Note: the PDK is modified. The flow below ran on ASAP7 with modified .lib files, in which the cells' delays, pin capacitances and power were randomly rescaled. The results are therefore not those of the original ASAP7. The other PDK files (.lef, .gds, wire RC) are unchanged.

<file path="src/rtl/control_unit_if.sv">
// Bus between an instruction source and the RV32I main decoder.
// Handshake: valid_in qualifies opcode on the cycle it is sampled. There is
// no ready, so the decoder accepts one opcode on every rising edge, and the
// control outputs for that opcode appear after the same edge.
interface control_unit_if;
  logic       valid_in;
  logic [6:0] opcode;
  logic       RegWrite;
  logic       MemRead;
  logic       MemWrite;
  logic       ALUsrc;
  logic       ALUAsrc;
  logic       branch;
  logic       jump;
  logic       jalr;
  logic [1:0] ALUop;
  logic [1:0] ResultSrc;
  logic [2:0] ImmSel;
  logic       illegal;

  modport master (
    output valid_in, opcode,
    input  RegWrite, MemRead, MemWrite, ALUsrc, ALUAsrc, branch, jump, jalr,
    input  ALUop, ResultSrc, ImmSel, illegal
  );

  modport slave (
    input  valid_in, opcode,
    output RegWrite, MemRead, MemWrite, ALUsrc, ALUAsrc, branch, jump, jalr,
    output ALUop, ResultSrc, ImmSel, illegal
  );
endinterface

</file>
<file path="src/rtl/control_unit.sv">
// RV32I main control decoder. The opcode is decoded combinationally and the
// full control word is registered, giving one cycle of latency and
// glitch-free outputs. The only state is the output register.
module control_unit (
  input  logic          clk,
  input  logic          rst_n,
  control_unit_if.slave bus
);

  typedef struct packed {
    logic       reg_write;
    logic       mem_read;
    logic       mem_write;
    logic       alu_src;
    logic       alu_a_src;
    logic       branch;
    logic       jump;
    logic       jalr;
    logic [1:0] alu_op;
    logic [1:0] result_src;
    logic [2:0] imm_sel;
    logic       illegal;
  } ctrl_t;

  localparam logic [6:0] OP_R     = 7'b0110011;
  localparam logic [6:0] OP_I     = 7'b0010011;
  localparam logic [6:0] OP_LOAD  = 7'b0000011;
  localparam logic [6:0] OP_JALR  = 7'b1100111;
  localparam logic [6:0] OP_STORE = 7'b0100011;
  localparam logic [6:0] OP_BR    = 7'b1100011;
  localparam logic [6:0] OP_LUI   = 7'b0110111;
  localparam logic [6:0] OP_AUIPC = 7'b0010111;
  localparam logic [6:0] OP_JAL   = 7'b1101111;

  ctrl_t ctrl_d;
  ctrl_t ctrl_q;

  // Decode the opcode into a control word; a bubble yields all zeros.
  always_comb begin
    ctrl_d = '0;
    if (bus.valid_in) begin
      case (bus.opcode)
        OP_R: begin
          ctrl_d.reg_write = 1'b1;
          ctrl_d.alu_op    = 2'b10;
        end
        OP_I: begin
          ctrl_d.reg_write = 1'b1;
          ctrl_d.alu_src   = 1'b1;
          ctrl_d.alu_op    = 2'b11;
        end
        OP_LOAD: begin
          ctrl_d.reg_write  = 1'b1;
          ctrl_d.mem_read   = 1'b1;
          ctrl_d.alu_src    = 1'b1;
          ctrl_d.result_src = 2'b01;
        end
        OP_JALR: begin
          ctrl_d.reg_write  = 1'b1;
          ctrl_d.alu_src    = 1'b1;
          ctrl_d.jump       = 1'b1;
          ctrl_d.jalr       = 1'b1;
          ctrl_d.result_src = 2'b10;
        end
        OP_STORE: begin
          ctrl_d.mem_write = 1'b1;
          ctrl_d.alu_src   = 1'b1;
          ctrl_d.imm_sel   = 3'b001;
        end
        OP_BR: begin
          ctrl_d.branch  = 1'b1;
          ctrl_d.alu_op  = 2'b01;
          ctrl_d.imm_sel = 3'b010;
        end
        OP_LUI: begin
          ctrl_d.reg_write  = 1'b1;
          ctrl_d.alu_src    = 1'b1;
          ctrl_d.result_src = 2'b11;
          ctrl_d.imm_sel    = 3'b011;
        end
        OP_AUIPC: begin
          ctrl_d.reg_write = 1'b1;
          ctrl_d.alu_src   = 1'b1;
          ctrl_d.alu_a_src = 1'b1;
          ctrl_d.imm_sel   = 3'b011;
        end
        OP_JAL: begin
          ctrl_d.reg_write  = 1'b1;
          ctrl_d.jump       = 1'b1;
          ctrl_d.result_src = 2'b10;
          ctrl_d.imm_sel    = 3'b100;
        end
        default: ctrl_d.illegal = 1'b1;
      endcase
    end
  end

  // Register the control word; reset clears it without waiting for a clock.
  always_ff @(posedge clk or negedge rst_n) begin
    if (!rst_n) ctrl_q <= '0;
    else        ctrl_q <= ctrl_d;
  end

  assign bus.RegWrite  = ctrl_q.reg_write;
  assign bus.MemRead   = ctrl_q.mem_read;
  assign bus.MemWrite  = ctrl_q.mem_write;
  assign bus.ALUsrc    = ctrl_q.alu_src;
  assign bus.ALUAsrc   = ctrl_q.alu_a_src;
  assign bus.branch    = ctrl_q.branch;
  assign bus.jump      = ctrl_q.jump;
  assign bus.jalr      = ctrl_q.jalr;
  assign bus.ALUop     = ctrl_q.alu_op;
  assign bus.ResultSrc = ctrl_q.result_src;
  assign bus.ImmSel    = ctrl_q.imm_sel;
  assign bus.illegal   = ctrl_q.illegal;

endmodule

</file>
<file path="src/flat_wrapper.sv">
// flat-port wrapper written by rule: the top's interface ports become plain ports
module control_unit_flat 
  (clk, rst_n, bus_valid_in, bus_opcode, bus_RegWrite, bus_MemRead, bus_MemWrite, bus_ALUsrc, bus_ALUAsrc, bus_branch, bus_jump, bus_jalr, bus_ALUop, bus_ResultSrc, bus_ImmSel, bus_illegal);
  control_unit_if bus_i ();
  input  logic clk;
  input  logic rst_n;
  input wire logic [$bits(bus_i.valid_in)-1:0] bus_valid_in;
  input wire logic [$bits(bus_i.opcode)-1:0] bus_opcode;
  output wire logic [$bits(bus_i.RegWrite)-1:0] bus_RegWrite;
  output wire logic [$bits(bus_i.MemRead)-1:0] bus_MemRead;
  output wire logic [$bits(bus_i.MemWrite)-1:0] bus_MemWrite;
  output wire logic [$bits(bus_i.ALUsrc)-1:0] bus_ALUsrc;
  output wire logic [$bits(bus_i.ALUAsrc)-1:0] bus_ALUAsrc;
  output wire logic [$bits(bus_i.branch)-1:0] bus_branch;
  output wire logic [$bits(bus_i.jump)-1:0] bus_jump;
  output wire logic [$bits(bus_i.jalr)-1:0] bus_jalr;
  output wire logic [$bits(bus_i.ALUop)-1:0] bus_ALUop;
  output wire logic [$bits(bus_i.ResultSrc)-1:0] bus_ResultSrc;
  output wire logic [$bits(bus_i.ImmSel)-1:0] bus_ImmSel;
  output wire logic [$bits(bus_i.illegal)-1:0] bus_illegal;
  assign bus_i.valid_in = bus_valid_in;
  assign bus_i.opcode = bus_opcode;
  assign bus_RegWrite = bus_i.RegWrite;
  assign bus_MemRead = bus_i.MemRead;
  assign bus_MemWrite = bus_i.MemWrite;
  assign bus_ALUsrc = bus_i.ALUsrc;
  assign bus_ALUAsrc = bus_i.ALUAsrc;
  assign bus_branch = bus_i.branch;
  assign bus_jump = bus_i.jump;
  assign bus_jalr = bus_i.jalr;
  assign bus_ALUop = bus_i.ALUop;
  assign bus_ResultSrc = bus_i.ResultSrc;
  assign bus_ImmSel = bus_i.ImmSel;
  assign bus_illegal = bus_i.illegal;
  control_unit u_core (.clk(clk), .rst_n(rst_n), .bus(bus_i));
endmodule
</file>
<file path="config.mk">
export PLATFORM = asap7
export DESIGN_NAME = control_unit_flat
export DESIGN_NICKNAME = d
export VERILOG_FILES = /design/src/rtl/control_unit_if.sv /design/src/rtl/control_unit.sv /design/src/flat_wrapper.sv
export SDC_FILE = /design/constraint.sdc
export NUM_CORES = 1
export LEC_CHECK = 0
export ABC_AREA = 0
export BC_NLDM_LIB_FILES = /design/modified/asap7sc7p5t_AO_RVT_FF_nldm_211120.lib /design/modified/asap7sc7p5t_INVBUF_RVT_FF_nldm_220122.lib /design/modified/asap7sc7p5t_OA_RVT_FF_nldm_211120.lib /design/modified/asap7sc7p5t_SIMPLE_RVT_FF_nldm_211120.lib /design/modified/asap7sc7p5t_SEQ_RVT_FF_nldm_220123.lib
export BUFFER_PORTS_ARGS = -buffer_cell BUFx2_ASAP7_75t_R
export CORE_MARGIN = 1
export CORE_UTILIZATION = 51
export CORNER = BC
export CTS_CLUSTER_DIAMETER = 40
export DETAILED_ROUTE_END_ITERATION = 10
export PLACE_DENSITY = 0.75
export SYNTH_ARGS = -nofsm -noshare
export SYNTH_HDL_FRONTEND = slang
export SYNTH_SLANG_ARGS = --single-unit
</file>
<file path="constraint.sdc">
# times in ps, capacitances in fF
create_clock -name clk -period 110 [get_ports clk]
set_clock_uncertainty 10 [all_clocks]
set_input_delay 11 -clock clk [delete_from_list [all_inputs] [get_ports clk]]
set_output_delay 11 -clock clk [all_outputs]
set_load 1 [all_outputs]
</file>
<file path="asap7_excerpts/config.mk">
# From asap7/config.mk (excerpt)
# The design's config.mk overrides what is set with ?=.
export DONT_USE_CELLS          = *x1p*_ASAP7* *xp*_ASAP7*
export DONT_USE_CELLS          += SDF* ICG*
export IO_PLACER_H             ?= M4
export IO_PLACER_V             ?= M5
export MIN_ROUTING_LAYER       ?= M2
export MIN_CLK_ROUTING_LAYER   ?= M4
export MAX_ROUTING_LAYER       ?= M7
</file>
<file path="asap7_excerpts/tech.lef">
# From asap7/lef/asap7_tech_1x_201209.lef (excerpt)
LAYER M1
  TYPE ROUTING ;
  DIRECTION VERTICAL ;
  PITCH 0.036 ;
  WIDTH 0.018 ;
END M1
LAYER M2
  TYPE ROUTING ;
  DIRECTION HORIZONTAL ;
  WIDTH 0.018 ;
  PITCH 0.045 0.036 ;
END M2
LAYER M3
  TYPE ROUTING ;
  DIRECTION VERTICAL ;
  PITCH 0.036 ;
  WIDTH 0.018 ;
END M3
LAYER M4
  TYPE ROUTING ;
  DIRECTION HORIZONTAL ;
  PITCH 0.048 ;
  WIDTH 0.024 ;
END M4
LAYER M5
  TYPE ROUTING ;
  DIRECTION VERTICAL ;
  PITCH 0.048 ;
  WIDTH 0.024 ;
END M5
LAYER M6
  TYPE ROUTING ;
  DIRECTION HORIZONTAL ;
  PITCH 0.064 ;
  WIDTH 0.032 ;
END M6
LAYER M7
  TYPE ROUTING ;
  DIRECTION VERTICAL ;
  PITCH 0.064 ;
  WIDTH 0.032 ;
  TYPE ROUTING ;
  DIRECTION VERTICAL ;
END M7
# From asap7/lef/asap7sc7p5t_28_R_1x_220121a.lef (excerpt)
SITE asap7sc7p5t
  CLASS CORE ;
  SIZE 0.054 BY 0.270 ;
END asap7sc7p5t
</file>
<file path="asap7_excerpts/setRC.tcl">
# From asap7/setRC.tcl (excerpt)
# Resistance in kohm and capacitance in fF, per um of wire. Final timing uses extracted values instead.
set_layer_rc -layer M2 -resistance 4.62311E-02 -capacitance 1.84542E-01
set_layer_rc -layer M3 -resistance 3.63251E-02 -capacitance 1.53955E-01
set_layer_rc -layer M4 -resistance 2.03083E-02 -capacitance 1.89434E-01
set_layer_rc -layer M5 -resistance 1.93005E-02 -capacitance 1.71593E-01
set_layer_rc -layer M6 -resistance 1.18619E-02 -capacitance 1.76146E-01
set_layer_rc -layer M7 -resistance 1.25311E-02 -capacitance 1.47030E-01
set_wire_rc -signal -resistance 3.23151E-02 -capacitance 1.73323E-01
set_wire_rc -clock -resistance 5.13971E-02 -capacitance 1.44549E-01
</file>
<file path="asap7_excerpts/modified/cells.lib">
/* Modified .lib (not the original ASAP7 values) */
/* Excerpt of the modified library that the flow read. Cells: for some kinds of gate, the type with
   the most total area after synthesis of the first run. It also covers part of the worst setup path
   after layout of the first run. Some of that path's arcs have their delay table, with only the
   index points near the path's slews and loads. Further tables are examples, with their first few
   index points only. Units and nominal conditions, the same in each file, are given once.
   Everything else is left out. */
/* /design/modified/asap7sc7p5t_AO_RVT_FF_nldm_211120.lib (modified) */
library (asap7sc7p5t_AO_RVT_FF_nldm_211120) {
  delay_model : table_lookup;
  capacitive_load_unit (1,ff);
  leakage_power_unit : "1pW";
  time_unit : "1ps";
  voltage_unit : "1V";
  nom_voltage : 0.77;
  lu_table_template (delay_template_7x7_x1) {
    variable_1 : input_net_transition;
    variable_2 : total_output_net_capacitance;
  }
  cell (AO21x1_ASAP7_75t_R) {
    area : 0.08748;
    leakage_power () {
      value : 159.929;
    }
    pin (Y) {
      direction : output;
      function : "(A1 * A2) + (B)";
      timing () {
        related_pin : "A1";
        timing_sense : positive_unate;
        timing_type : combinational;
        cell_rise (delay_template_7x7_x1) {
          index_1 ("5, 10");
          index_2 ("0.72, 1.44, 2.88");
          values ( \
            "7.26024, 8.5996, 10.9986", \
            "7.7772, 9.11875, 11.5146" \
          );
        }
      }
    }
    pin (A1) {
      direction : input;
      capacitance : 0.589008;
      rise_capacitance : 0.589008;
      fall_capacitance : 0.581017;
    }
    pin (A2) {
      direction : input;
      capacitance : 0.602464;
      rise_capacitance : 0.602464;
      fall_capacitance : 0.602301;
    }
    pin (B) {
      direction : input;
      capacitance : 0.60274;
      rise_capacitance : 0.595477;
      fall_capacitance : 0.60274;
    }
  }
}
/* /design/modified/asap7sc7p5t_INVBUF_RVT_FF_nldm_220122.lib (modified) */
library (asap7sc7p5t_INVBUF_RVT_FF_nldm_211120) {
  lu_table_template (delay_template_7x7_x1) {
    variable_1 : input_net_transition;
    variable_2 : total_output_net_capacitance;
  }
  power_lut_template (power_template_7x7_x1) {
    variable_1 : input_transition_time;
    variable_2 : total_output_net_capacitance;
  }
  cell (BUFx2_ASAP7_75t_R) {
    area : 0.0729;
    pin (Y) {
      direction : output;
      function : "A";
      timing () {
        related_pin : "A";
        timing_sense : positive_unate;
        timing_type : combinational;
        cell_rise (delay_template_7x7_x1) {
          index_1 ("5, 10");
          index_2 ("1.44, 2.88, 5.76");
          values ( \
            "7.31481, 8.63311, 10.9707", \
            "8.19375, 9.50868, 11.8477" \
          );
        }
      }
    }
    pin (A) {
      direction : input;
      capacitance : 0.54819;
      rise_capacitance : 0.54819;
      fall_capacitance : 0.547871;
    }
  }
  cell (BUFx6f_ASAP7_75t_R) {
    area : 0.1458;
    leakage_power () {
      value : 313.116;
    }
    pin (Y) {
      direction : output;
      function : "A";
    }
    pin (A) {
      direction : input;
      capacitance : 1.2665;
      rise_capacitance : 1.2665;
      fall_capacitance : 1.26314;
    }
  }
  cell (INVx1_ASAP7_75t_R) {
    area : 0.04374;
    leakage_power () {
      value : 31.9639;
    }
    pin (Y) {
      direction : output;
      function : "!A";
      timing () {
        related_pin : "A";
        timing_sense : negative_unate;
        timing_type : combinational;
        cell_rise (delay_template_7x7_x1) {
          index_1 ("5, 10");
          index_2 ("0.72, 1.44, 2.88");
          values ( \
            "3.14032, 4.33438, 6.67255", \
            "4.03397, 5.35117, 7.6788" \
          );
        }
      }
      internal_power () {
        related_pin : "A";
        rise_power (power_template_7x7_x1) {
          index_1 ("5, 10, 20");
          index_2 ("0.72, 1.44, 2.88");
          values ( \
            "0.129575, 0.13345, 0.13663", \
            "0.124758, 0.12709, 0.129451", \
            "0.126441, 0.127352, 0.128112" \
          );
        }
      }
    }
    pin (A) {
      direction : input;
      capacitance : 0.704227;
      rise_capacitance : 0.704188;
      fall_capacitance : 0.704227;
    }
  }
}
/* /design/modified/asap7sc7p5t_OA_RVT_FF_nldm_211120.lib (modified) */
library (asap7sc7p5t_OA_RVT_FF_nldm_211120) {
  lu_table_template (delay_template_7x7_x1) {
    variable_1 : input_net_transition;
    variable_2 : total_output_net_capacitance;
  }
  cell (OA21x2_ASAP7_75t_R) {
    area : 0.10206;
    leakage_power () {
      value : 169.302;
    }
    pin (Y) {
      direction : output;
      function : "(A1 * B) + (A2 * B)";
      timing () {
        related_pin : "A1";
        timing_sense : positive_unate;
        timing_type : combinational;
        cell_rise (delay_template_7x7_x1) {
          index_1 ("5, 10");
          index_2 ("1.44, 2.88");
          values ( \
            "12.9397, 15.0333", \
            "14.1488, 16.2429" \
          );
        }
      }
    }
    pin (A1) {
      direction : input;
      capacitance : 0.797681;
      rise_capacitance : 0.787055;
      fall_capacitance : 0.797681;
    }
    pin (A2) {
      direction : input;
      capacitance : 0.836552;
      rise_capacitance : 0.836552;
      fall_capacitance : 0.836463;
    }
    pin (B) {
      direction : input;
      capacitance : 0.820854;
      rise_capacitance : 0.820854;
      fall_capacitance : 0.811735;
    }
  }
}
/* /design/modified/asap7sc7p5t_SIMPLE_RVT_FF_nldm_211120.lib (modified) */
library (asap7sc7p5t_SIMPLE_RVT_FF_nldm_250407) {
  lu_table_template (delay_template_7x7) {
    variable_1 : input_net_transition;
    variable_2 : total_output_net_capacitance;
  }
  power_lut_template (power_template_7x7) {
    variable_1 : input_transition_time;
    variable_2 : total_output_net_capacitance;
  }
  cell (AND2x2_ASAP7_75t_R) {
    area : 0.08748;
    pin (Y) {
      direction : output;
      function : "(A * B)";
      timing () {
        related_pin : "B";
        timing_sense : positive_unate;
        timing_type : combinational;
        cell_rise (delay_template_7x7) {
          index_1 ("10, 20, 40");
          index_2 ("1.44, 2.88");
          values ( \
            "15.047, 17.3974", \
            "17.5536, 19.9028", \
            "20.868, 23.2647" \
          );
        }
      }
    }
    pin (A) {
      direction : input;
      capacitance : 0.480698;
      rise_capacitance : 0.480698;
      fall_capacitance : 0.471101;
    }
    pin (B) {
      direction : input;
      capacitance : 0.490459;
      rise_capacitance : 0.489718;
      fall_capacitance : 0.490459;
    }
  }
  cell (AND3x1_ASAP7_75t_R) {
    area : 0.08748;
    cell_leakage_power : 60.6134;
    leakage_power () {
      value : 60.6134;
    }
    pin (Y) {
      direction : output;
      function : "(A * B * C)";
      timing () {
        related_pin : "C";
        timing_sense : positive_unate;
        timing_type : combinational;
        cell_rise (delay_template_7x7) {
          index_1 ("5, 10, 20");
          index_2 ("0.72, 1.44");
          values ( \
            "16.1063, 18.555", \
            "16.7358, 19.18", \
            "17.8624, 20.3149" \
          );
        }
      }
      internal_power () {
        related_pin : "C";
        rise_power (power_template_7x7) {
          index_1 ("5, 10");
          index_2 ("0.72, 1.44, 2.88");
          values ( \
            "0.275215, 0.282689, 0.291708", \
            "0.2671, 0.274493, 0.28354" \
          );
        }
      }
    }
    pin (A) {
      direction : input;
      capacitance : 0.555324;
      rise_capacitance : 0.554559;
      fall_capacitance : 0.555324;
    }
    pin (B) {
      direction : input;
      capacitance : 0.52058;
      rise_capacitance : 0.52058;
      fall_capacitance : 0.511085;
    }
    pin (C) {
      direction : input;
      capacitance : 0.548604;
      rise_capacitance : 0.548604;
      fall_capacitance : 0.538456;
    }
  }
  cell (AND4x1_ASAP7_75t_R) {
    area : 0.10206;
    pin (Y) {
      direction : output;
      function : "(A * B * C * D)";
      timing () {
        related_pin : "A";
        timing_sense : positive_unate;
        timing_type : combinational;
        cell_rise (delay_template_7x7) {
          index_1 ("5, 10, 20");
          index_2 ("2.88, 5.76");
          values ( \
            "25.1572, 33.0503", \
            "26.2328, 34.1294", \
            "28.6425, 36.5469" \
          );
        }
      }
    }
    pin (A) {
      direction : input;
      capacitance : 0.558952;
      rise_capacitance : 0.55793;
      fall_capacitance : 0.558952;
    }
    pin (B) {
      direction : input;
      capacitance : 0.52178;
      rise_capacitance : 0.52178;
      fall_capacitance : 0.512819;
    }
    pin (C) {
      direction : input;
      capacitance : 0.520294;
      rise_capacitance : 0.520294;
      fall_capacitance : 0.510537;
    }
    pin (D) {
      direction : input;
      capacitance : 0.535548;
      rise_capacitance : 0.535548;
      fall_capacitance : 0.525171;
    }
  }
  cell (NAND2x1_ASAP7_75t_R) {
    area : 0.08748;
    cell_leakage_power : 97.8506;
    leakage_power () {
      value : 97.8506;
    }
    pin (Y) {
      direction : output;
      function : "(!A) + (!B)";
      timing () {
        related_pin : "A";
        timing_sense : negative_unate;
        timing_type : combinational;
        cell_rise (delay_template_7x7) {
          index_1 ("5, 10");
          index_2 ("0.72, 1.44, 2.88");
          values ( \
            "3.95502, 4.97617, 6.96114", \
            "4.79093, 5.81818, 7.81667" \
          );
        }
      }
    }
    pin (A) {
      direction : input;
      capacitance : 1.33794;
      rise_capacitance : 1.33794;
      fall_capacitance : 1.29618;
    }
    pin (B) {
      direction : input;
      capacitance : 1.33988;
      rise_capacitance : 1.33789;
      fall_capacitance : 1.33988;
    }
  }
  cell (NOR2x1_ASAP7_75t_R) {
    area : 0.08748;
    cell_leakage_power : 62.3871;
    leakage_power () {
      value : 62.3871;
    }
    pin (Y) {
      direction : output;
      function : "(!A * !B)";
      timing () {
        related_pin : "A";
        timing_sense : negative_unate;
        timing_type : combinational;
        cell_rise (delay_template_7x7) {
          index_1 ("5, 10, 20");
          index_2 ("0.72, 1.44, 2.88");
          values ( \
            "4.66781, 5.96741, 8.50925", \
            "5.50625, 6.84733, 9.40188", \
            "6.58643, 8.18536, 11.0239" \
          );
        }
      }
    }
    pin (A) {
      direction : input;
      capacitance : 1.05676;
      rise_capacitance : 1.02117;
      fall_capacitance : 1.05676;
    }
    pin (B) {
      direction : input;
      capacitance : 1.07106;
      rise_capacitance : 1.07106;
      fall_capacitance : 1.06916;
    }
  }
  cell (OR4x1_ASAP7_75t_R) {
    area : 0.10206;
    cell_leakage_power : 105.85;
    leakage_power () {
      value : 105.85;
    }
    pin (Y) {
      direction : output;
      function : "(A) + (B) + (C) + (D)";
      timing () {
        related_pin : "A";
        timing_sense : positive_unate;
        timing_type : combinational;
        cell_rise (delay_template_7x7) {
          index_1 ("5, 10, 20");
          index_2 ("0.72, 1.44, 2.88");
          values ( \
            "8.25666, 9.96144, 13.1586", \
            "9.4364, 11.1432, 14.3498", \
            "11.0626, 12.8035, 16.0373" \
          );
        }
      }
    }
    pin (A) {
      direction : input;
      capacitance : 0.551821;
      rise_capacitance : 0.551821;
      fall_capacitance : 0.550519;
    }
    pin (B) {
      direction : input;
      capacitance : 0.515462;
      rise_capacitance : 0.505801;
      fall_capacitance : 0.515462;
    }
    pin (C) {
      direction : input;
      capacitance : 0.514361;
      rise_capacitance : 0.503719;
      fall_capacitance : 0.514361;
    }
    pin (D) {
      direction : input;
      capacitance : 0.529572;
      rise_capacitance : 0.518003;
      fall_capacitance : 0.529572;
    }
  }
  cell (TIEHIx1_ASAP7_75t_R) {
    area : 0.04374;
    cell_leakage_power : 1.64321;
    leakage_power () {
      value : 1.64321;
    }
    pin (H) {
      direction : output;
      function : "1";
    }
  }
}
/* /design/modified/asap7sc7p5t_SEQ_RVT_FF_nldm_220123.lib (modified) */
library (asap7sc7p5t_SEQ_RVT_FF_nldm_220123) {
  lu_table_template (delay_template_7x7) {
    variable_1 : input_net_transition;
    variable_2 : total_output_net_capacitance;
  }
  power_lut_template (passive_power_template_7x1) {
    variable_1 : input_transition_time;
  }
  cell (DFFASRHQNx1_ASAP7_75t_R) {
    area : 0.37908;
    leakage_power () {
      value : 371.808;
    }
    pin (QN) {
      direction : output;
      function : "IQN";
      timing () {
        related_pin : "CLK";
        timing_sense : non_unate;
        timing_type : rising_edge;
        cell_rise (delay_template_7x7) {
          index_1 ("5, 10");
          index_2 ("0.72, 1.44");
          values ( \
            "18.8414, 20.6427", \
            "19.6141, 21.4205" \
          );
        }
      }
    }
    pin (CLK) {
      direction : input;
      capacitance : 0.483026;
      rise_capacitance : 0.483026;
      fall_capacitance : 0.48284;
      internal_power () {
        when : "(!D * !RESETN * !SETN * !QN)";
        rise_power (passive_power_template_7x1) {
          index_1 ("5, 10");
          values ( \
            "0.190665, 0.187906" \
          );
        }
      }
    }
    pin (D) {
      direction : input;
      capacitance : 0.598492;
      rise_capacitance : 0.598492;
      fall_capacitance : 0.595691;
    }
    pin (RESETN) {
      direction : input;
      capacitance : 0.770793;
      rise_capacitance : 0.770793;
      fall_capacitance : 0.768291;
    }
    pin (SETN) {
      direction : input;
      capacitance : 1.11788;
      rise_capacitance : 1.11563;
      fall_capacitance : 1.11788;
    }
    ff (IQN,IQNN) {
      clear : "!SETN";
      clocked_on : "CLK";
      next_state : "!D";
      preset : "!RESETN";
    }
  }
}
</file>
Results with the modified .lib:
== Cells and area after synthesis of the first run, for the excerpt's cell types ==
{| class="wikitable"
|+ Instances and area
! library cell !! count !! area (um^2)
|-
| DFFASRHQNx1 || 16 || 6.065
|-
| INVx1 || 21 || 0.919
|-
| AND3x1 || 9 || 0.787
|-
| AND2x2 || 6 || 0.525
|-
| OA21x2 || 4 || 0.408
|-
| AO21x1 || 4 || 0.350
|-
| AND4x1 || 2 || 0.204
|-
| OR4x1 || 2 || 0.204
|-
| NAND2x1 || 2 || 0.175
|-
| BUFx6f || 1 || 0.146
|-
| NOR2x1 || 1 || 0.087
|-
| TIEHIx1 || 1 || 0.044
|-
| other types (9) || 10 || 1.268
|-
| all cells || 79 || 11.183
|}

== Cell delays on the worst setup path of the routed design of the first run ==
With extracted wires. A load is pins plus wire; the timer also models wire resistance, so a delay can differ from the table's value at that load.

* Path type: input-to-reg
* Input arrival: 11.0 ps

{| class="wikitable"
|+ Arcs
! library cell !! pins !! edge in and out !! wire delay to the input (ps) !! input slew (ps) !! fanout !! load (fF) !! cell delay (ps) !! arrival at the output (ps)
|-
| BUFx2 || A to Y || rise to rise || 0.0 || 0.1 || 1 || 0.63 || 5.7 || 16.8
|-
| BUFx2 || A to Y || rise to rise || 0.0 || 3.0 || 4 || 3.20 || 8.5 || 25.3
|-
| AND4x1 || A to Y || rise to rise || 0.2 || 7.3 || 5 || 3.35 || 26.8 || 52.3
|-
| AND2x2 || B to Y || rise to rise || 0.2 || 24.6 || 4 || 2.42 || 19.9 || 72.3
|-
| AND3x1 || C to Y || rise to rise || 0.1 || 11.0 || 1 || 0.74 || 16.9 || 89.4
|}

* Arrival time: 89.4 ps
* Data required time: 109.5 ps
* Path slack: 20.1 ps

Results with the modified .lib:
==> flow_summary.json, run 1 <==
{
  "final_util": 0.737,
  "cellInternalPower_mw": 0.144,
  "drv_cap": 0,
  "die_height_um": 6.68,
  "critPathRequiredTime_ps": 110,
  "slowest_delay_ps": 27,
  "first_iter_violations": 0,
  "layout_common_cells": "BUFx2, INVx1, DFFASRHQNx1, TIEHIx1, AND3x1",
  "cts_buffers": 3,
  "status": "complete, no violations",
  "syn_area_um2": 11.2,
  "holdBufCountCts": 6,
  "portBuffers": 25,
  "critical_path_buf_inv_count": 2,
  "grt-ovfl-total": 0,
  "worst_pin_slew_ps": 29.5,
  "max_freq_mhz": 11100,
  "hold_depth": 3,
  "fp-row-count": 17,
  "synth_seq_cells": 16,
  "hold_path.class": "in -> reg",
  "cts.repair.resized": 0,
  "rsz0062_at_grt": "no",
  "grt_pass1_vias": 786,
  "via_per_inst": 4.87,
  "regArea_um2": 6.07,
  "timing.slew.headroom": 0.908,
  "end_kind": "flip-flop",
  "peakVddDrop_mv": 5.38,
  "clk_pin_slew_worst_paths_ps": 11,
  "diodes": 0,
  "largest_reg_flops": 3,
  "crit_chain": "BUFx2 > BUFx2 > AND4x1 > AND2x2 > AND3x1",
  "power.density_nw_per_um2": 15600,
  "worstPathArrival_ps": 89,
  "layout_commonest_cell": "BUFx2",
  "min_to": "u_core.bus.illegal$_DFF_PN0_",
  "clockBufferDepth": 2,
  "fin_setup_tns_ps": 0,
  "hold_start": "bus_valid_in",
  "final_area_um2": 15.7,
  "synth_cells": 79,
  "netSwitchingFraction": 0.412,
  "crit_path_max_fanout": 5,
  "ys_seq_area_frac": 0.542,
  "place_congestion": 0.492,
  "post-cts-setup-buffers": 0,
  "cts_tree": "done",
  "synthToLayoutAreaGrowth_pct": 40.5,
  "syn_area_per_cell_um2": 0.142,
  "post-route-period-util": 0.818,
  "fillers": 118,
  "htree_levels": 1,
  "grt_use_total": 0.0559,
  "grt_max_degree": 17,
  "post-route-min-period_ps": 89.9,
  "first_pass_iters": 1,
  "startpoint_type": "input pin",
  "placed_cell_area_um2": 14.9,
  "drive_above_1_share": 0.414,
  "dp_hpwl_um": 151,
  "setup-violations-final": 0,
  "synth_warnings": 1,
  "p_comb_frac": 0.239,
  "drc": 0,
  "die-area_um2": 44.6,
  "cp_top_family": "simple AND/OR/NAND/NOR gates",
  "hold_viol": 0,
  "cts_sinks": 16,
  "cp_slowest_cell": "AND4x1",
  "cpMostUsedCell": "BUFx2",
  "critical_path_class": "in -> reg",
  "final_net_count": 144,
  "synth_cell_types": 21,
  "cts_root_buf": "BUFx2",
  "finalMaxSlewViolations": 0,
  "initial_utilization": 0.525,
  "num_vias": 814,
  "p_leak_nw": 10.0,
  "clock_power_share": 0.464,
  "routed_wl_um": 187,
  "grt_first_pass_wirelength_um": 311,
  "p_seq_frac": 0.297,
  "io_pins": 26,
  "fp.dieW_um": 6.68,
  "ant_nets": 0,
  "switching_power_mw": 0.101,
  "core_um2": 21.3,
  "multi_input_area_um2": 3.83,
  "wl_per_cell_um": 1.12
}
[worst max path at each step]
stage | start | cells past startpoint | to | slack [ps]
detailed placement | bus_opcode[4] | 5 | u_core.bus.ImmSel[2]$_DFF_PN0_ | 6
global placement | bus_opcode[4] | 5 | u_core.bus.ImmSel[2]$_DFF_PN0_ | 7
CTS | bus_valid_in | 5 | u_core.bus.ALUAsrc$_DFF_PN0_ | 21
finish | bus_valid_in | 5 | u_core.bus.ALUAsrc$_DFF_PN0_ | 20
global route | bus_valid_in | 5 | u_core.bus.ALUAsrc$_DFF_PN0_ | 19
floorplan | bus_opcode[4] | 5 | u_core.bus.ImmSel[2]$_DFF_PN0_ | 7
[cells by family (layout without fill, tap and decap cells)]
kind of cell           after synthesis  in the layout  share of synthesized area
and+or+nand+nor                     27             27                      0.241
buffers and inverters               24             63                      0.111
DFF                                 16             16                      0.542
AOI/OAI and AO/OA                   11             11                      0.102
other                                1             16                    0.00391
[stage by stage]
step	power, mW	setup slack [ps]	cells	hold slack (ps)
5_1_grt	0.253	18.8	167	1.03
3_3_place_gp	0.128	6.59	157	8.46
3_5_place_dp	0.128	6.45	157	8.96
6_report	0.245	20.1	167	1.11
4_1_cts	0.245	21.2	167	0.722
2_1_floorplan	0.106	7.00	94	-7.62
[synthesized netlist by cell type]
cell type    count  area (µm²)
AND3x1           9       0.787
AO21x1           4       0.350
DFFASRHQNx1     16        6.07
NOR2x1           1      0.0875
INVx4            1      0.0875
OR3x1            2       0.175
TIEHIx1          1      0.0437
BUFx6f           1       0.146
AND5x2           1       0.292
AND2x4           1       0.146
AND4x1           2       0.204
OA21x2           4       0.408
OR4x1            2       0.204
AND2x2           6       0.525
AND3x2           1       0.102
NAND2x1          2       0.175
INVx1           21       0.919
AO32x1           1       0.117
AOI21x1          1       0.117
BUFx3            1      0.0875
AOI22x1          1       0.146
[metal layers]
| layer | vias up | track usage | routed length [µm] |
|---|---|---|---|
| M3 | 56 | 0.112 | 92 |
| M1 | 340 | - | - |
| M5 | 0 | 0.0438 | 17 |
| M6 | 0 | 0 | 0 |
| M7 | - | 0 | 0 |
| M4 | 18 | 0.0204 | 23 |
| M2 | 400 | 0.0999 | 53 |
[final cells by class]
cell class,count,area share
Clock buffer,4,0.0213
Inverter,22,0.0640
Multi-Input combinational cell,38,0.244
Sequential cell,16,0.386
Tap cell,34,0.0631
Tie cell,16,0.0445
Timing Repair Buffer,37,0.177
[worst min-delay path, cell delays in order]
cell and delay, ps:
BUFx2 6, BUFx2 8, AND3x1 10
[power by group through the flow]
stage                     sequential, mW  clock, mW  combinational, mW
after global placement            0.0741          0             0.0537
after global routing              0.0726      0.119             0.0619
after CTS                         0.0726      0.115             0.0580
final                             0.0726      0.114             0.0585
after detailed placement          0.0741          0             0.0543
after floorplan                   0.0741          0             0.0324
Note: power is estimated with default switching activity, not from simulation.
==> inputs of run 2 (changes only) <==
Settings changed: ABC_AREA 0 to 1, CORE_UTILIZATION 51 to 48, PLACE_DENSITY 0.75 to 0.73.
Clock period 110 ps to 80 ps, I/O delays scaled along.
Results with the modified .lib:
==> flow_summary.json, run 2 <==
{
  "drc": 0,
  "cp-startpoint": "u_core.bus.ALUAsrc$_DFF_PN0_",
  "drv_cap": 0,
  "initial_utilization": 0.505,
  "ant_nets": 0,
  "worst_pin_slew_ps": 28.4,
  "yosysMostFrequentCell": "INVx1",
  "synth_cell_types": 18,
  "fin_ws_ps": 14.9,
  "status": "complete, no violations",
  "netlist.area_leader.share": 0.447,
  "fp.dieW_um": 7.31,
  "htree_levels": 1,
  "post-route-min-period_ps": 65.1,
  "via_per_inst": 4.46,
  "critical_path_class": "reg -> out",
  "ys_top_cells_by_area": "DFFASRHQNx1, NAND2x1, INVx1",
  "clockBufferDepth": 2,
  "post-route-period-util": 0.813,
  "max_freq_mhz": 15400,
  "syn_area_per_cell_um2": 0.138,
  "synth_cells": 98,
  "final_area_um2": 17.8,
  "power.density_nw_per_um2": 18100,
  "die_height_um": 7.31,
  "portBuffers": 25,
  "post-place-ws_ps": -0.0851,
  "rsz0062_at_grt": "no",
  "wl_per_cell_um": 0.968,
  "crit_path_max_fanout": 1,
  "routed_wl_um": 182,
  "startpoint_type": "flip-flop",
  "synth_top_area_cell": "DFFASRHQNx1",
  "synth_seq_cells": 16,
  "die-area_um2": 53.5,
  "cts_sinks": 16,
  "post-cts-setup-buffers": 0,
  "cts.repair.resized": 0,
  "core_um2": 26.9,
  "crit_end": "bus_ALUAsrc",
  "place_congestion": 0.476,
  "ys_seq_area_frac": 0.447,
  "placed_cell_area_um2": 17.2,
  "synthToLayoutAreaGrowth_pct": 31.4,
  "num_vias": 839,
  "worstPathArrival_ps": 47,
  "end_kind": "output port",
  "synth_ff_type": "DFFASRHQNx1",
  "final_net_count": 162,
  "netlist_top_cells_count": "INVx1, DFFASRHQNx1, NAND2x1",
  "cts_buffers": 3,
  "cts_root_buf": "BUFx2",
  "layout_common_cells": "BUFx2, INVx1, NAND2x1, DFFASRHQNx1, TIEHIx1",
  "largest_reg_flops": 3,
  "holdBufCountCts": 5,
  "p_leak_nw": 11.2,
  "hold_path.class": "in -> reg",
  "synthArstFlopShare": 1.00,
  "first_iter_violations": 20,
  "first_pass_iters": 2,
  "hold_viol": 0,
  "critPathRequiredTime_ps": 62,
  "dp_hpwl_um": 164,
  "grt_max_degree": 17,
  "grt_pass1_vias": 866,
  "synth_warnings": 1,
  "io_pins": 26,
  "timing.slew.headroom": 0.911,
  "peakVddDrop_mv": 9.97,
  "slowest_delay_ps": 20,
  "layout_commonest_cell": "BUFx2",
  "grt_first_pass_wirelength_um": 339,
  "grt-ovfl-total": 0,
  "clk_pin_slew_worst_paths_ps": 10,
  "finalMaxSlewViolations": 0,
  "fp-row-count": 19,
  "diodes": 0,
  "drive_above_1_share": 0.333,
  "syn_area_um2": 13.6,
  "setup-violations-final": 0,
  "cp_slowest_cell": "DFFASRHQNx1",
  "cts_tree": "done",
  "grt_use_total": 0.0499,
  "hold_depth": 3,
  "crit_chain": "INVx1 > BUFx2"
}
run 2: cells by family after synthesis:
group | count (synthesis) | synth area share
other | 1 | 0.00323
flip-flops | 16 | 0.447
AND/OR/NAND/NOR | 42 | 0.333
buffers and inverters | 31 | 0.153
AO/OA/AOI/OAI | 8 | 0.0634
run 2: report_power, final:
part | leakage (nW) | internal (mW) | switching [mW] | total (mW)
combinational | 7.95 | 0.0301 | 0.0684 | 0.0986
sequential | 3.14 | 0.0993 | 0.00100 | 0.100
clock | 0.157 | 0.0428 | 0.0813 | 0.124
run 2: worst min path at each step:
stage,slack [ps],to,startpoint
after floorplan,-11,u_core.bus.ALUAsrc$_DFF_PN0_,rst_n
after global placement,6,u_core.bus.ALUAsrc$_DFF_PN0_,rst_n
after detailed placement,6,u_core.bus.MemRead$_DFF_PN0_,rst_n
after CTS,1,u_core.bus.ResultSrc[1]$_DFF_PN0_,bus_valid_in
after global routing,0.7,u_core.bus.ResultSrc[1]$_DFF_PN0_,bus_valid_in
final,1,u_core.bus.ResultSrc[1]$_DFF_PN0_,bus_valid_in
run 2: stage by stage:
stage	TNS, ps	cells	power, mW	hold slack (ps)	util
2_1_floorplan	0	113	0.168	-10.6	-
3_3_place_gp	0	180	0.195	5.90	0.641
3_5_place_dp	-0.0851	180	0.197	6.13	0.641
4_1_cts	0	188	0.323	1.08	0.663
5_1_grt	0	188	0.338	0.748	0.663
6_report	0	188	0.323	0.986	0.663
run 2: cell type report:
| type | count | area [µm²] |
|---|---|---|
| multi-input combinational | 50 | 5.38 |
| clock buffer | 3 | 0.219 |
| sequential | 16 | 6.07 |
| timing repair buffer | 36 | 2.71 |
| fill | 161 | 9.05 |
| tap | 38 | 1.11 |
| tie | 16 | 0.700 |
| inverter | 29 | 1.63 |
run 2: worst max-delay path: cells and delay by family (launching register included):
kind | cells | cell delay (ps)
buffers and inverters | 2 | 10
DFF | 1 | 20
run 2: layer usage:
layer	global-route usage	vias up	routed length, µm
M1	-	368	-
M2	0.0881	424	57
M3	0.110	35	94
M4	0.0187	12	19
M5	0.0274	0	9
M6	0	0	0
M7	0	-	0
==> inputs of run 3 (changes only) <==
Settings changed: CORE_UTILIZATION 48 to 53, PLACE_DENSITY 0.73 to 0.76.
Results with the modified .lib:
==> flow_summary.json, run 3 (same netlist as run 2, synthesis figures left out) <==
{
  "finalMaxSlewViolations": 0,
  "io_pins": 26,
  "hold_viol": 0,
  "post-route-period-util": 0.827,
  "drive_above_1_share": 0.338,
  "htree_levels": 1,
  "portBuffers": 25,
  "power.density_nw_per_um2": 18100,
  "via_per_inst": 4.54,
  "layout_common_cells": "BUFx2, INVx1, NAND2x1, DFFASRHQNx1, TIEHIx1",
  "wl_per_cell_um": 1.03,
  "grt_first_pass_wirelength_um": 343,
  "cts_tree": "done",
  "dp_hpwl_um": 169,
  "synthToLayoutAreaGrowth_pct": 32.0,
  "setup-violations-final": 0,
  "grt_use_total": 0.0533,
  "status": "complete, no violations",
  "worstPathArrival_ps": 48,
  "multi_input_area_um2": 5.38,
  "first_iter_violations": 7,
  "final_util": 0.734,
  "placed_cell_area_um2": 17.3,
  "layout_commonest_cell": "BUFx2",
  "wl_m4_um": 14,
  "die_height_um": 7.06,
  "place_congestion": 0.478,
  "cts_sinks": 16,
  "fp-row-count": 18,
  "hold_ws_ps": 1.14,
  "grt-ovfl-total": 0,
  "timing.slew.headroom": 0.911,
  "post-route-min-period_ps": 66.2,
  "hold_path.class": "in -> reg",
  "diodes": 0,
  "core_um2": 24.4,
  "num_vias": 849,
  "critPathRequiredTime_ps": 62,
  "grt_max_degree": 17,
  "startpoint_type": "flip-flop",
  "rsz0062_at_grt": "no",
  "wl_m3_um": 102,
  "peakVddDrop_mv": 9.81,
  "dp_cells": 179,
  "drc": 0,
  "worst_pin_slew_ps": 28.6,
  "cts_buffers": 3,
  "layout.cells.non_filler": 187,
  "totalPowerFinal_mw": 0.324,
  "regArea_um2": 6.07,
  "cts_root_buf": "BUFx2",
  "max_freq_mhz": 15100,
  "ant_nets": 0,
  "initial_utilization": 0.556,
  "largest_reg_flops": 3,
  "critical_path_class": "reg -> out",
  "final_net_count": 163,
  "final_area_um2": 17.9,
  "clk_pin_slew_worst_paths_ps": 10,
  "p_leak_nw": 11.5,
  "fp.dieW_um": 7.06,
  "crit_end": "bus_illegal",
  "fillers": 138,
  "clockBufferDepth": 2,
  "wl_m2_um": 68,
  "cp-startpoint": "u_core.bus.illegal$_DFF_PN0_",
  "die-area_um2": 49.8,
  "crit_path_max_fanout": 1,
  "post-cts-setup-buffers": 0,
  "grt_pass1_vias": 872,
  "routed_wl_um": 192,
  "drv_cap": 0,
  "end_kind": "output port",
  "first_pass_iters": 2
}
## run 3: cell count changes in the layout (fill, tap and decap cells not counted)
cell | previous run | this run
BUFx6f | 0 | 1
## run 3: worst min path at each step
| stage | startpoint | endpoint | slack, ps | depth (start not counted) |
|---|---|---|---|---|
| after floorplan | rst_n | u_core.bus.ALUAsrc$_DFF_PN0_ | -11 | 0 |
| after global placement | rst_n | u_core.bus.ImmSel[1]$_DFF_PN0_ | 6 | 1 |
| after detailed placement | rst_n | u_core.bus.ImmSel[1]$_DFF_PN0_ | 6 | 1 |
| after CTS | bus_valid_in | u_core.bus.ResultSrc[1]$_DFF_PN0_ | 0.9 | 3 |
| after global routing | bus_valid_in | u_core.bus.ResultSrc[1]$_DFF_PN0_ | 0.4 | 3 |
| final | bus_valid_in | u_core.bus.ResultSrc[1]$_DFF_PN0_ | 1 | 3 |
## run 3: stage by stage
| step | worst slack (ps) | TNS (ps) |
|---|---|---|
| floorplan | 8.81 | 0 |
| global placement | 1.48 | 0 |
| detailed placement | -0.274 | -0.338 |
| CTS | 14.8 | 0 |
| global route | 12.1 | 0 |
| finish | 13.8 | 0 |
## run 3: routing by layer
layer  part of all wire  track usage  vias up
M7                    0            0        -
M6                    0            0        0
M5                0.042       0.0247        0
M4                0.073       0.0200        9
M3                 0.53        0.124       32
M2                 0.35       0.0900      438
M1                    -            -      370
## run 3: repair_timing
item | 4_1_cts | 5_1_grt
hold buffers | 5 | 0
gates resized for setup | 0 | 0
endpoints found under the hold margin | 26 | 0
## run 3: layout make-up
cell class                      count  area share
Sequential cell                    16       0.339
Multi-Input combinational cell     50       0.300
Timing Repair Buffer               37       0.160
Inverter                           29      0.0912
Tap cell                           36      0.0586
Tie cell                           16      0.0391
Clock buffer                        3      0.0122
## run 3: worst max-delay path, cell delays in order, from the launching register on
cell and delay (ps):
DFFASRHQNx1 20, INVx1 4, BUFx2 7
## run 3: report_power, final
part	leakage (nW)	internal, mW	switching [mW]	total, mW
clock	0.157	0.0428	0.0810	0.124
sequential	3.14	0.0992	0.000966	0.100
combinational	8.17	0.0311	0.0693	0.100
total	11.5	0.173	0.151	0.324
